--- src/rtl/fetch_stage.sv ---
// Instruction-fetch stage: owns the PC, drives the instruction-memory address and fills the IF/ID register.
// Define FETCH_PERF_CNT_EN to enable the fetch and redirect counters; otherwise both counter ports read zero.
module fetch_stage #(
    parameter logic [31:0] RESET_VECTOR = 32'hBFC00000,
    parameter logic [31:0] NOP_INSTR    = 32'h00000013
) (
    input  logic        clk,
    input  logic        rst_n,
    output logic [31:0] imem_addr_o,
    input  logic [31:0] imem_rdata_i,
    input  logic        stall_i,
    input  logic        redirect_i,
    input  logic [31:0] redirect_target_i,
    output logic [31:0] pc_id_o,
    output logic [31:0] pc_plus4_id_o,
    output logic [31:0] instr_id_o,
    output logic        valid_id_o,
    output logic        fault_o,
    output logic [31:0] fault_pc_o,
    output logic [31:0] fetch_count_o,
    output logic [31:0] redirect_count_o
);

    logic [31:0] pc_q, pc_d;
    logic [31:0] pc_id_q, pc_id_d;
    logic [31:0] pc_plus4_id_q, pc_plus4_id_d;
    logic [31:0] instr_id_q, instr_id_d;
    logic        valid_id_q, valid_id_d;
    logic        fault_q, fault_d;
    logic [31:0] fault_pc_q, fault_pc_d;
    logic        advance;

    // A redirect squashes the fetch in flight and wins over a stall.
    assign advance = ~redirect_i & ~stall_i;

    always_comb begin
        pc_d          = pc_q;
        pc_id_d       = pc_id_q;
        pc_plus4_id_d = pc_plus4_id_q;
        instr_id_d    = instr_id_q;
        valid_id_d    = valid_id_q;
        fault_d       = fault_q;
        fault_pc_d    = fault_pc_q;
        if (redirect_i) begin
            pc_d       = {redirect_target_i[31:2], 2'b00};
            instr_id_d = NOP_INSTR;
            valid_id_d = 1'b0;
            if ((redirect_target_i[1:0] != 2'b00) && !fault_q) begin
                fault_d    = 1'b1;
                fault_pc_d = redirect_target_i;
            end
        end else if (advance) begin
            pc_d          = pc_q + 32'd4;
            pc_id_d       = pc_q;
            pc_plus4_id_d = pc_q + 32'd4;
            instr_id_d    = imem_rdata_i;
            valid_id_d    = 1'b1;
        end
    end

    always_ff @(posedge clk) begin
        if (!rst_n) begin
            pc_q          <= RESET_VECTOR;
            pc_id_q       <= 32'h0;
            pc_plus4_id_q <= 32'h4;
            instr_id_q    <= NOP_INSTR;
            valid_id_q    <= 1'b0;
            fault_q       <= 1'b0;
            fault_pc_q    <= 32'h0;
        end else begin
            pc_q          <= pc_d;
            pc_id_q       <= pc_id_d;
            pc_plus4_id_q <= pc_plus4_id_d;
            instr_id_q    <= instr_id_d;
            valid_id_q    <= valid_id_d;
            fault_q       <= fault_d;
            fault_pc_q    <= fault_pc_d;
        end
    end

`ifdef FETCH_PERF_CNT_EN
    logic [31:0] fetch_count_q, fetch_count_d;
    logic [31:0] redirect_count_q, redirect_count_d;

    always_comb begin
        fetch_count_d    = fetch_count_q;
        redirect_count_d = redirect_count_q;
        if (redirect_i) begin
            redirect_count_d = redirect_count_q + 32'd1;
        end else if (advance) begin
            fetch_count_d = fetch_count_q + 32'd1;
        end
    end

    always_ff @(posedge clk) begin
        if (!rst_n) begin
            fetch_count_q    <= 32'h0;
            redirect_count_q <= 32'h0;
        end else begin
            fetch_count_q    <= fetch_count_d;
            redirect_count_q <= redirect_count_d;
        end
    end

    assign fetch_count_o    = fetch_count_q;
    assign redirect_count_o = redirect_count_q;
`else
    assign fetch_count_o    = 32'h0;
    assign redirect_count_o = 32'h0;
`endif

    assign imem_addr_o   = pc_q;
    assign pc_id_o       = pc_id_q;
    assign pc_plus4_id_o = pc_plus4_id_q;
    assign instr_id_o    = instr_id_q;
    assign valid_id_o    = valid_id_q;
    assign fault_o       = fault_q;
    assign fault_pc_o    = fault_pc_q;

endmodule
--- config.mk ---
export PLATFORM = ihp-sg13g2
export DESIGN_NAME = fetch_stage
export DESIGN_NICKNAME = d
export VERILOG_FILES = /design/src/rtl/fetch_stage.sv
export SDC_FILE = /design/constraint.sdc
export NUM_CORES = 1
export LEC_CHECK = 0
export BUFFER_PORTS_ARGS = -buffer_cell sg13g2_buf_4
export CAP_MARGIN = 10
export CORE_ASPECT_RATIO = 0.5
export CORE_MARGIN = 30
export CORE_UTILIZATION = 33
export DETAILED_ROUTE_END_ITERATION = 10
export PLACE_DENSITY_LB_ADDON = 0.05
export SYNTH_ARGS = -nofsm -noshare
export SYNTH_HDL_FRONTEND = slang
export SYNTH_SLANG_ARGS = --single-unit
--- constraint.sdc ---
create_clock -name clk -period 1.5 [get_ports clk]
set_clock_uncertainty 0.05 [all_clocks]
set_input_delay 0.15 -clock clk [delete_from_list [all_inputs] [get_ports clk]]
set_output_delay 0.15 -clock clk [all_outputs]
set_load 0.03 [all_outputs]
==> impl_metrics.yaml, run 1 <==
finish:
  drive_gt1_frac: 0.196
  layout.nets: 1569
  postLayoutCoreUtil: 0.517
  synthToLayoutAreaGrowth_pct: 54.1
  fillers: 2538
  final_cells: 1503
  n_antenna_cell: 0
  fin_area_sq_um: 22700
clock_network:
  cts_buffers: 49
  root_buffer: "buf_16"
  cts_buffer_depth: 3
  htreeDepth: 5
  cts_tree: "done"
  clk_latency_ns: 0.30
  clk_pin_slew_ns: 0.02
  clock_sinks: 156
sta:
  period_minus_slack_ns: 1.34
  max_freq_mhz: 745
  drv_fanout: 1
  fin_crit_sh: 0.895
  setup_tns_ns: 0
  hold_viol: 0
  tightestPinTransition_ns: 0.353
  maxSlewViolCount: 0
  slew_headroom: 0.859
  setup_viol: 0
  finalHoldWorstSlack_ns: 0.137
  rsz0062_at_grt: "no"
critical_path:
  crit_top_cell: "buf_1"
  startpoint_type: "input port"
  critical_path_buf_inv_count: 7
  crit_fanout: 8
  critical_path_required_ns: 1.61
  end_kind: "flop"
  path_delay_family: "buffers and inverters"
  crit_path_top_delay_cell: "dlygate4sd3_1"
  slowest_delay_ns: 0.37
  crit_type: "in -> reg"
  path_cells: "dlygate4sd3_1 > buf_4 > buf_1 > inv_1 > buf_1 > buf_2 > buf_1 > a21oi_1"
  cp.arrival_ns: 1.46
drt:
  drtIter0Drc: 392
  remaining_drc_errors: 0
  drt-vias-per-instance: 5.12
  drt-wirelength-per-cell_um: 28.5
  wl_um: 42800
  ant_nets: 0
  vias: 7701
  drt_pass1_iterations: 4
floorplanning:
  die_w_um: 359
  std_cell_rows: 39
  pin_count: 294
  fp.coreArea_sq_um: 44000
  start_util: 0.335
  well_tap_count: 0
  die_area_sq_um: 75200
  die-height_um: 210
power_and_ir_drop:
  switching_share: 0.189
  peakVddDrop_mv: 13.2
  power.leakage_nw: 1500
  p_switching_mw: 2.59
  p_clk_frac: 0.470
  combPwrFrac: 0.097
  pwr-share-seq: 0.433
  powerDensity_nw_per_um2: 603
  p_int_mw: 11.1
global_routing:
  grt_pass1_vias: 8077
  overflow: 0
  grt_max_degree: 17
  track_usage: 0.0728
  grt_pass1_wl_um: 62200
  antenna_found_initial: 0
synthesis:
  ys_types: 30
  synth_comb_area_leader: "simple AND/OR/NAND/NOR gates"
  synthXorXnorAreaFrac: 0.0226
  yosysWarningCount: 1
  synth_mux_area_frac: 0.00123
  avgSynthCellArea_sq_um: 15.4
  synth-compound-area-share: 0.137
  yosys_most_used_dff: "dfrbpq_1"
  syn_inst: 955
  synthSimpleGateAreaFrac: 0.220
  yosysSeqAreaShare: 0.518
  synth_area_sq_um: 14800
  synth-seq-cells: 156
placed_design:
  io_buffers: 223
  placed_cells_incl_taps: 1383
  place.gp.congestion: 0.563
  post-dp-hpwl_um: 34800
  place_area_sq_um: 19400
status:
  outcome: "finished, violations left"
  failed_checks: "max-fanout violations"
flow_run:
  maxCapViolations: 0
hold_path:
  hold_class: "in -> reg"
-- registers in the layout, indices dropped and copies added (netlist names) --
name	flops
fault_o	1
instr_id_o	32
fault_pc_o	32
imem_addr_o	30
pc_plus4_id_o	30
valid_id_o	1
pc_id_o	30
-- worst register-to-register path: cells and delay by family (launching register included) --
family | cells | stage delay (ns)
and+or+nand+nor | 3 | 0.56
buffers and inverters | 2 | 0.31
DFF | 1 | 0.17
AOI/OAI and AO/OA | 1 | 0.12
-- placed cells by master (no fill, tap or decap), types with 3 or more instances in the layout --
cell             n
tielo           70
buf_8            4
nand2_1        178
dlygate4sd3_1   65
buf_1          133
nand3b_1         3
a21o_1           5
buf_4          225
dfrbpq_1       156
and4_1          23
nor4_2           4
xnor2_1         23
inv_1           20
or2_1            4
nand3_1         23
or4_1            5
or3_1            3
o21ai_1         75
buf_16          49
buf_2           13
a21oi_1        139
tiehi          156
nor4_1          16
nor2_1          31
nand4_1         14
nand2b_1        17
nor3_1          41
-- through the flow --
stage / worst slack [ns] / total power, mW
5_1_grt: 0.0435 / 14.1
3_3_place_gp: 0.0346 / 7.19
4_1_cts: 0.0286 / 13.8
2_1_floorplan: 0.140 / 6.67
3_5_place_dp: 0.0431 / 7.20
6_report: 0.158 / 13.7
-- power groups by stage --
stage	clock network (mW)	registers (mW)	logic [mW]
final	6.44	5.94	1.32
after detailed placement	0	5.98	1.21
after CTS	6.54	5.94	1.33
after global routing	6.73	5.96	1.44
after floorplan	0	6.14	0.534
after global placement	0	5.98	1.21
-- final cells by class --
class | instances | area (sq um) | area share
multi-input combinational | 612 | 5620 | 0.247
sequential | 156 | 7640 | 0.336
clock buffer | 49 | 2220 | 0.0978
clock inverter | 4 | 21.8 | 0.000958
timing repair buffer | 440 | 5500 | 0.242
inverter | 16 | 87.1 | 0.00383
tie | 226 | 1640 | 0.0721
-- cells by family (layout without fill, tap and decap cells) --
group / after synthesis / after routing
and+or+nand+nor: 368 / 368
AOI/OAI and AO/OA: 220 / 220
buffers and inverters: 185 / 509
DFF: 156 / 156
xor gates and xnor gates: 23 / 23
other: 2 / 226
muxes: 1 / 1
-- per-layer routing --
metal	vias to the layer above	share of wire	wire length, um	GRT usage
Metal5	-	0.00028	12	0
Metal4	2	0.013	539	0.000611
Metal3	78	0.39	16700	0.107
Metal2	3451	0.60	25600	0.192
Metal1	4170	-	-	-
-- Yosys cell counts, types with 5 or more instances --
cell,count,area [sq um]
nand2_1,178,1290
dfrbpq_1,156,7640
buf_4,7,102
nand2b_1,17,154
and4_1,23,334
nor3_1,41,372
nor2_1,31,225
a21oi_1,139,1260
buf_1,132,958
nand3_1,23,209
inv_1,16,87.1
xnor2_1,23,334
o21ai_1,75,680
buf_2,26,236
nor4_1,16,174
or4_1,5,72.6
a21o_1,5,63.5
nand4_1,14,152
-- timing repair --
| item | in CTS | in global routing |
|---|---|---|
| resized for setup | 0 | 0 |
| hold endpoints to repair | 80 | 0 |
| endpoints found under the setup margin | 1 | 8 |
| hold buffers | 65 | 0 |
| setup buffers | 1 | 1 |
| pin swaps | 1 | 1 |
-- path summary, 6_finish.rpt --
kind / from / end / slack, ns / cells past startpoint
worst max-delay path: rst_n / pc_id_o[8]$_SDFFE_PN0P_ / 0.16 / 8
worst min-delay path: redirect_i / imem_addr_o[2]$_SDFFE_PN0P_ / 0.14 / 4
worst max register to register: imem_addr_o[8]$_SDFFE_PN0P_ / imem_addr_o[16]$_SDFFE_PN0P_ / 0.16 / 6
worst min register to register: valid_id_o$_SDFFE_PP0P_ / valid_id_o$_SDFFE_PP0P_ / 0.24 / 2
No activity file was read; power rests on OpenSTA's default activity.
==> run 2, diff against run 1 <==
--- a/config.mk
+++ b/config.mk
@@ -5,6 +5,7 @@
 export SDC_FILE = /design/constraint.sdc
 export NUM_CORES = 1
 export LEC_CHECK = 0
+export ABC_AREA = 1
 export BUFFER_PORTS_ARGS = -buffer_cell sg13g2_buf_4
 export CAP_MARGIN = 10
 export CORE_ASPECT_RATIO = 0.5
==> constraint.sdc (replaced) <==
create_clock -name clk -period 1.5 [get_ports clk]
set_clock_uncertainty 0.05 [all_clocks]
set_input_delay 0.15 -clock clk [delete_from_list [all_inputs] [get_ports clk]]
set_output_delay 0.15 -clock clk [all_outputs]
set_load 0.1 [all_outputs]
==> run 2 against run 1 <==
  * The run ends with max-fanout violations, negative setup slack unresolved
  * Clock power hardly changed
  * Synthesized cell count is 16% lower
  * Sequential share of layout area is 2.0 points higher
  * Non-clock buffer count is 2 higher
  * Critical path depth is 20 higher
  * Clock-buffer cell count is 2 higher
  * Setup slack worse by 1.0 ns
  * Routed wire length is 9.7% lower
  * Sequential cell count stayed put
  * Final area is 5.6% lower
  * Total power is 6.4% higher
==> impl_metrics.yaml, run 2 <==
status:
  outcome: "finished, violations left"
  failed_checks: "max-fanout violations, negative setup slack"
floorplanning:
  std_cell_rows: 36
  die_w_um: 339
  pin_count: 294
  well_tap_count: 0
  die_area_sq_um: 67500
  start_util: 0.338
  die-height_um: 199
  fp.coreArea_sq_um: 37900
finish:
  layout.nets: 1465
  drive_gt1_frac: 0.261
  fillers: 2072
  multi_input_area_sq_um: 3830
  final_cell_mix: "224 x buf_4, 156 x tiehi, 151 x buf_1"
  seqCellArea_sq_um: 7650
  mostFrequentLayoutCell: "buf_4"
  n_antenna_cell: 0
  postLayoutCoreUtil: 0.567
  synthToLayoutAreaGrowth_pct: 67.6
drt:
  drt-vias-per-instance: 4.82
  remaining_drc_errors: 0
  drt_pass1_iterations: 4
  wl_um: 38600
  drt-wirelength-per-cell_um: 27.6
  drtIter0Drc: 200
  vias: 6750
  ant_nets: 0
clock_network:
  cts_buffers: 49
  clock_sinks: 156
  clk_pin_slew_ns: 0.02
  htreeDepth: 5
  cts_buffer_depth: 3
  clk_latency_ns: 0.29
  root_buffer: "buf_16"
  cts_tree: "done"
synthesis:
  synthXorXnorAreaFrac: 0
  yosysSeqAreaShare: 0.596
  avgSynthCellArea_sq_um: 16.0
  yosysWarningCount: 1
  synth_comb_area_leader: "compound AO/OA/AOI/OAI gates"
  yosys_most_used_dff: "dfrbpq_1"
  synth-seq-cells: 156
  synthTopCellsByCount: "156 x a21oi_1, 156 x dfrbpq_1, 119 x buf_1"
  synth_top_area_share: 0.596
  ys_types: 21
  yosysTopAreaCell: "dfrbpq_1"
  synth_area_sq_um: 12800
  syn_inst: 800
  synth_area_leaders: "dfrbpq_1 60%, a21oi_1 11%, buf_1 6.7%"
  synth-compound-area-share: 0.204
  synthSimpleGateAreaFrac: 0.0804
  synth_mux_area_frac: 0
sta:
  tightestPinTransition_ns: 0.201
  max_freq_mhz: 425
  period_minus_slack_ns: 2.35
  maxSlewViolCount: 0
  drv_fanout: 1
  fin_crit_sh: 1.57
  rsz0062_at_grt: "yes"
  setup_viol: 50
  setup_slack_ns: -0.853
  hold_viol: 0
  slew_headroom: 0.920
critical_path:
  end_kind: "flop"
  critical_path_required_ns: 1.60
  cp.arrival_ns: 2.46
  crit_top_cell: "buf_1"
  crit_path_top_delay_cell: "dfrbpq_2"
  startpoint_type: "flop"
  slowest_delay_ns: 0.18
  crit_type: "reg -> reg"
  crit_fanout: 3
global_routing:
  antenna_found_initial: 0
  grt_pass1_vias: 7301
  overflow: 0
  grt_max_degree: 17
  track_usage: 0.0737
  grt_pass1_wl_um: 56000
power_and_ir_drop:
  finalPower_mw: 14.6
  powerDensity_nw_per_um2: 680
  peakVddDrop_mv: 13.0
  power.leakage_nw: 1200
placed_design:
  post-dp-hpwl_um: 31300
  io_buffers: 223
  place.gp.congestion: 0.590
flow_run:
  maxCapViolations: 0
hold_path:
  hold_class: "in -> reg"
-- run 2: cell types whose count changed after synthesis, sizes merged, moves of 9 or more --
cell    delta
xnor2     -23
nor4      -20
a22oi     +29
nand2b    -16
inv      +101
nor3      -35
nand2    -113
a21oi     +18
nor2      -15
o21ai     +19
and4      -23
nand4      -9
buf       -49
-- run 2: logic make-up (layout without fill, tap and decap cells) --
group / after synthesis / after routing
AOI/OAI and AO/OA: 281 / 281
buffers and inverters: 237 / 614
DFF: 156 / 156
and+or+nand+nor: 124 / 124
other: 2 / 226
-- run 2: per-layer routing --
| layer | routed length (um) | GRT usage | share of wire |
|---|---|---|---|
| Metal4 | 462 | 0.000958 | 0.012 |
| Metal5 | 0 | 0 | 0 |
| Metal3 | 16100 | 0.116 | 0.42 |
| Metal2 | 22100 | 0.187 | 0.57 |
-- run 2: through the flow --
stage | instances | TNS [ns] | hold slack (ns) | area (sq um) | setup slack (ns)
floorplan | 1024 | -16.93 | 0.199 | 14500 | -0.866
global route | 1401 | -36.66 | 0.00549 | 21500 | -1.07
finish | 1401 | -26.20 | 0.0282 | 21500 | -0.853
detailed placement | 1258 | -14.55 | 0.231 | 17900 | -0.746
CTS | 1395 | -23.28 | 0.000327 | 21300 | -0.745
global placement | 1258 | -12.27 | 0.228 | 17900 | -0.649
-- run 2: path summary, 6_finish.rpt --
check | startpoint | to | slack (ns) | cells past startpoint
worst min register to register | fault_pc_o[17]$_SDFFE_PN0P_ | fault_pc_o[17]$_SDFFE_PN0P_ | 0.24 | 2
worst max register to register | imem_addr_o[2]$_SDFFE_PN0P_ | imem_addr_o[8]$_SDFFE_PN0P_ | -0.85 | 28
worst max-delay path | imem_addr_o[2]$_SDFFE_PN0P_ | imem_addr_o[8]$_SDFFE_PN0P_ | -0.85 | 28
worst min-delay path | imem_rdata_i[1] | instr_id_o[1]$_SDFFE_PP1P_ | 0.03 | 3
-- run 2: critical path, delay by kind of cell (launching register included) --
family | cells | cell delay [ns]
buffers and inverters | 21 | 1.41
AO/OA/AOI/OAI | 1 | 0.11
AND/OR/NAND/NOR | 6 | 0.45
flip-flops | 1 | 0.18
-- run 2: final cells by class --
cell class | instances | share of cell area
flip-flops and latches | 156 | 0.357
repair buffers | 442 | 0.252
multi-input cells | 405 | 0.178
clock buffers | 51 | 0.104
tie cells | 226 | 0.0764
inverters | 117 | 0.0314
clock inverters | 4 | 0.00101
-- run 2: power by group --
group | internal, mW | switching, mW
logic | 0.527 | 1.61
clock network | 4.75 | 1.71
registers | 5.90 | 0.0967
-- run 2: what timing repair did --
item                                    in CTS  in global routing
setup buffers                               38                105
resized for setup                           35                 38
cloned                                       0                  0
hold endpoints to repair                    45                  0
endpoints found under the setup margin      32                 50
pin swaps                                   10                 25
hold buffers                                45                  0
==> run 3, diff against run 2 <==
--- a/config.mk
+++ b/config.mk
@@ -13,6 +13,7 @@
 export CORE_UTILIZATION = 33
 export DETAILED_ROUTE_END_ITERATION = 10
 export PLACE_DENSITY_LB_ADDON = 0.05
+export SETUP_SLACK_MARGIN = 0.4
 export SYNTH_ARGS = -nofsm -noshare
 export SYNTH_HDL_FRONTEND = slang
 export SYNTH_SLANG_ARGS = --single-unit
==> run 3 against run 2 <==
  * The run still ends with max-fanout violations, negative setup slack unresolved
  * Sequential power barely moved
  * Non-clock buffer count rose by 34
  * Sequential share of layout area fell by 0.60 points
  * Register-to-register slack got worse by 0.21 ns
  * Worst hold slack got worse by 0.0028 ns
  * Utilization rose by 0.98 points
  * Final area rose by 1.7%
  * Via count rose by 0.98%
  * Setup slack got worse by 0.21 ns
  * First-iteration DRC count rose by 3.5%
  * Sequential cell count did not move
  * Critical path type unchanged
==> impl_metrics.yaml, run 3 (synthesized netlist as in run 2, its figures left out) <==
clock_network:
  cts_tree: "done"
  cts_buffer_depth: 3
  cts_buffers: 49
  clk_pin_slew_ns: 0.02
  htreeDepth: 5
  clk_latency_ns: 0.29
  root_buffer: "buf_16"
  clock_sinks: 156
global_routing:
  antenna_found_initial: 0
  track_usage: 0.0748
  grt_max_degree: 17
  overflow: 0
  grt_pass1_wl_um: 56700
  grtUsagemetal2: 0.191
  top_usage_layer: "Metal2"
  grt_pass1_vias: 7402
  metal4_usage: 0
  grt_use_metal3: 0.117
floorplanning:
  die_w_um: 339
  die-height_um: 199
  well_tap_count: 0
  std_cell_rows: 36
  die_area_sq_um: 67500
  pin_count: 294
  start_util: 0.338
  fp.coreArea_sq_um: 37900
finish:
  final_cell_mix: "225 x buf_4, 160 x buf_1, 156 x tiehi"
  mostFrequentLayoutCell: "buf_4"
  postLayoutCoreUtil: 0.576
  fin_area_sq_um: 21800
  drive_gt1_frac: 0.280
  synthToLayoutAreaGrowth_pct: 70.4
  final_cells: 1437
  layout.nets: 1499
  n_antenna_cell: 0
hold_path:
  hold_depth: 3
  hp-start: "imem_rdata_i[10]"
  whs_endpoint: "instr_id_o[10]$_SDFFE_PP0P_"
  hold_class: "in -> reg"
placed_design:
  post-dp-hpwl_um: 31300
  io_buffers: 223
  place_area_sq_um: 17800
  place.gp.congestion: 0.590
  placed_cells_incl_taps: 1256
  dp_slack_ns: -0.767
sta:
  setup_tns_ns: -36.73
  hold_viol: 0
  fin_crit_sh: 1.71
  setup_viol: 54
  period_minus_slack_ns: 2.57
  finalHoldWorstSlack_ns: 0.0254
  slew_headroom: 0.918
  drv_fanout: 1
  setup_slack_ns: -1.07
  rsz0062_at_grt: "yes"
  max_freq_mhz: 389
  maxSlewViolCount: 0
  tightestPinTransition_ns: 0.205
drt:
  remaining_drc_errors: 0
  dr_wl_metal3_um: 16200
  drtIter0Drc: 207
  ant_nets: 0
  drt-vias-per-instance: 4.74
  wl_um: 39300
  metal2Wirelength_um: 22700
  vias: 6816
  metal4_length_um: 462
  drt-wirelength-per-cell_um: 27.4
  drt_pass1_iterations: 4
critical_path:
  crit_type: "reg -> reg"
  startpoint_type: "flop"
  end_kind: "flop"
  crit_path_top_delay_cell: "dfrbpq_2"
  rrSetupSlack_ns: -1.07
  slowest_delay_ns: 0.18
  r2r-end: "pc_plus4_id_o[7]$_SDFFE_PN0P_"
  setup.worst_path.start: "imem_addr_o[2]$_SDFFE_PN0P_"
  critical_path_required_ns: 1.60
  crit_fanout: 3
  reg2reg_depth: 30
  cp.arrival_ns: 2.67
  reg2reg_from: "imem_addr_o[2]$_SDFFE_PN0P_"
  crit_top_cell: "buf_2"
status:
  failed_checks: "max-fanout violations, negative setup slack"
  outcome: "finished, violations left"
power_and_ir_drop:
  powerDensity_nw_per_um2: 670
  power.leakage_nw: 1190
  finalPower_mw: 14.6
  peakVddDrop_mv: 18.6
flow_run:
  maxCapViolations: 0
## run 3: cell types whose count changed in the layout (fill, tap and decap cells not counted), moves of 2 or more
cell	before	now
buf_1	151	160
nand2_1	44	39
nor2_1	9	7
buf_2	15	39
nor2_2	7	9
nand2_2	21	26
a21oi_2	17	19
a21oi_1	140	138
## run 3: worst max-delay path by stage
stage | cells after the start | to | slack [ns]
2_1_floorplan | 14 | pc_plus4_id_o[31]$_SDFFE_PN0P_ | -0.87
3_3_place_gp | 17 | pc_plus4_id_o[29]$_SDFFE_PN0P_ | -0.64
3_5_place_dp | 17 | pc_plus4_id_o[29]$_SDFFE_PN0P_ | -0.77
4_1_cts | 17 | pc_plus4_id_o[29]$_SDFFE_PN0P_ | -0.76
5_1_grt | 30 | pc_plus4_id_o[7]$_SDFFE_PN0P_ | -1.17
6_report | 30 | pc_plus4_id_o[7]$_SDFFE_PN0P_ | -1.07
## run 3: area by class of cell
cell class,count,area (sq um)
clock inverters,4,21.8
clock buffers,53,2250
inverters,117,668
multi-input cells,405,3860
flip-flops and latches,156,7660
tie cells,226,1640
repair buffers,476,5740
fillers,2044,16000
## run 3: timing repair
item,in CTS,in global routing
resized for setup,39,62
setup buffers,68,10
setup endpoints to repair,48,58
endpoints found under the hold margin,47,0
hold buffers,46,0
pin swaps,15,20
## run 3: worst max-delay path: cells and delay by family (launching register included)
family	cells	cell delay, ns
buffers and inverters	24	1.63
AND/OR/NAND/NOR	5	0.44
flip-flops	1	0.18
AO/OA/AOI/OAI	1	0.12
## run 3: power by group
group	switching, mW	total, mW	internal (mW)
Sequential	0.0923	5.99	5.90
Clock	1.71	6.48	4.76
Combinational	1.62	2.16	0.535
## run 3: layer usage
layer   vias to the layer above  part of all wire
Metal5                        -                 0
Metal4                        0             0.012
Metal3                       75              0.41
Metal2                     2981              0.58
Metal1                     3760                 -
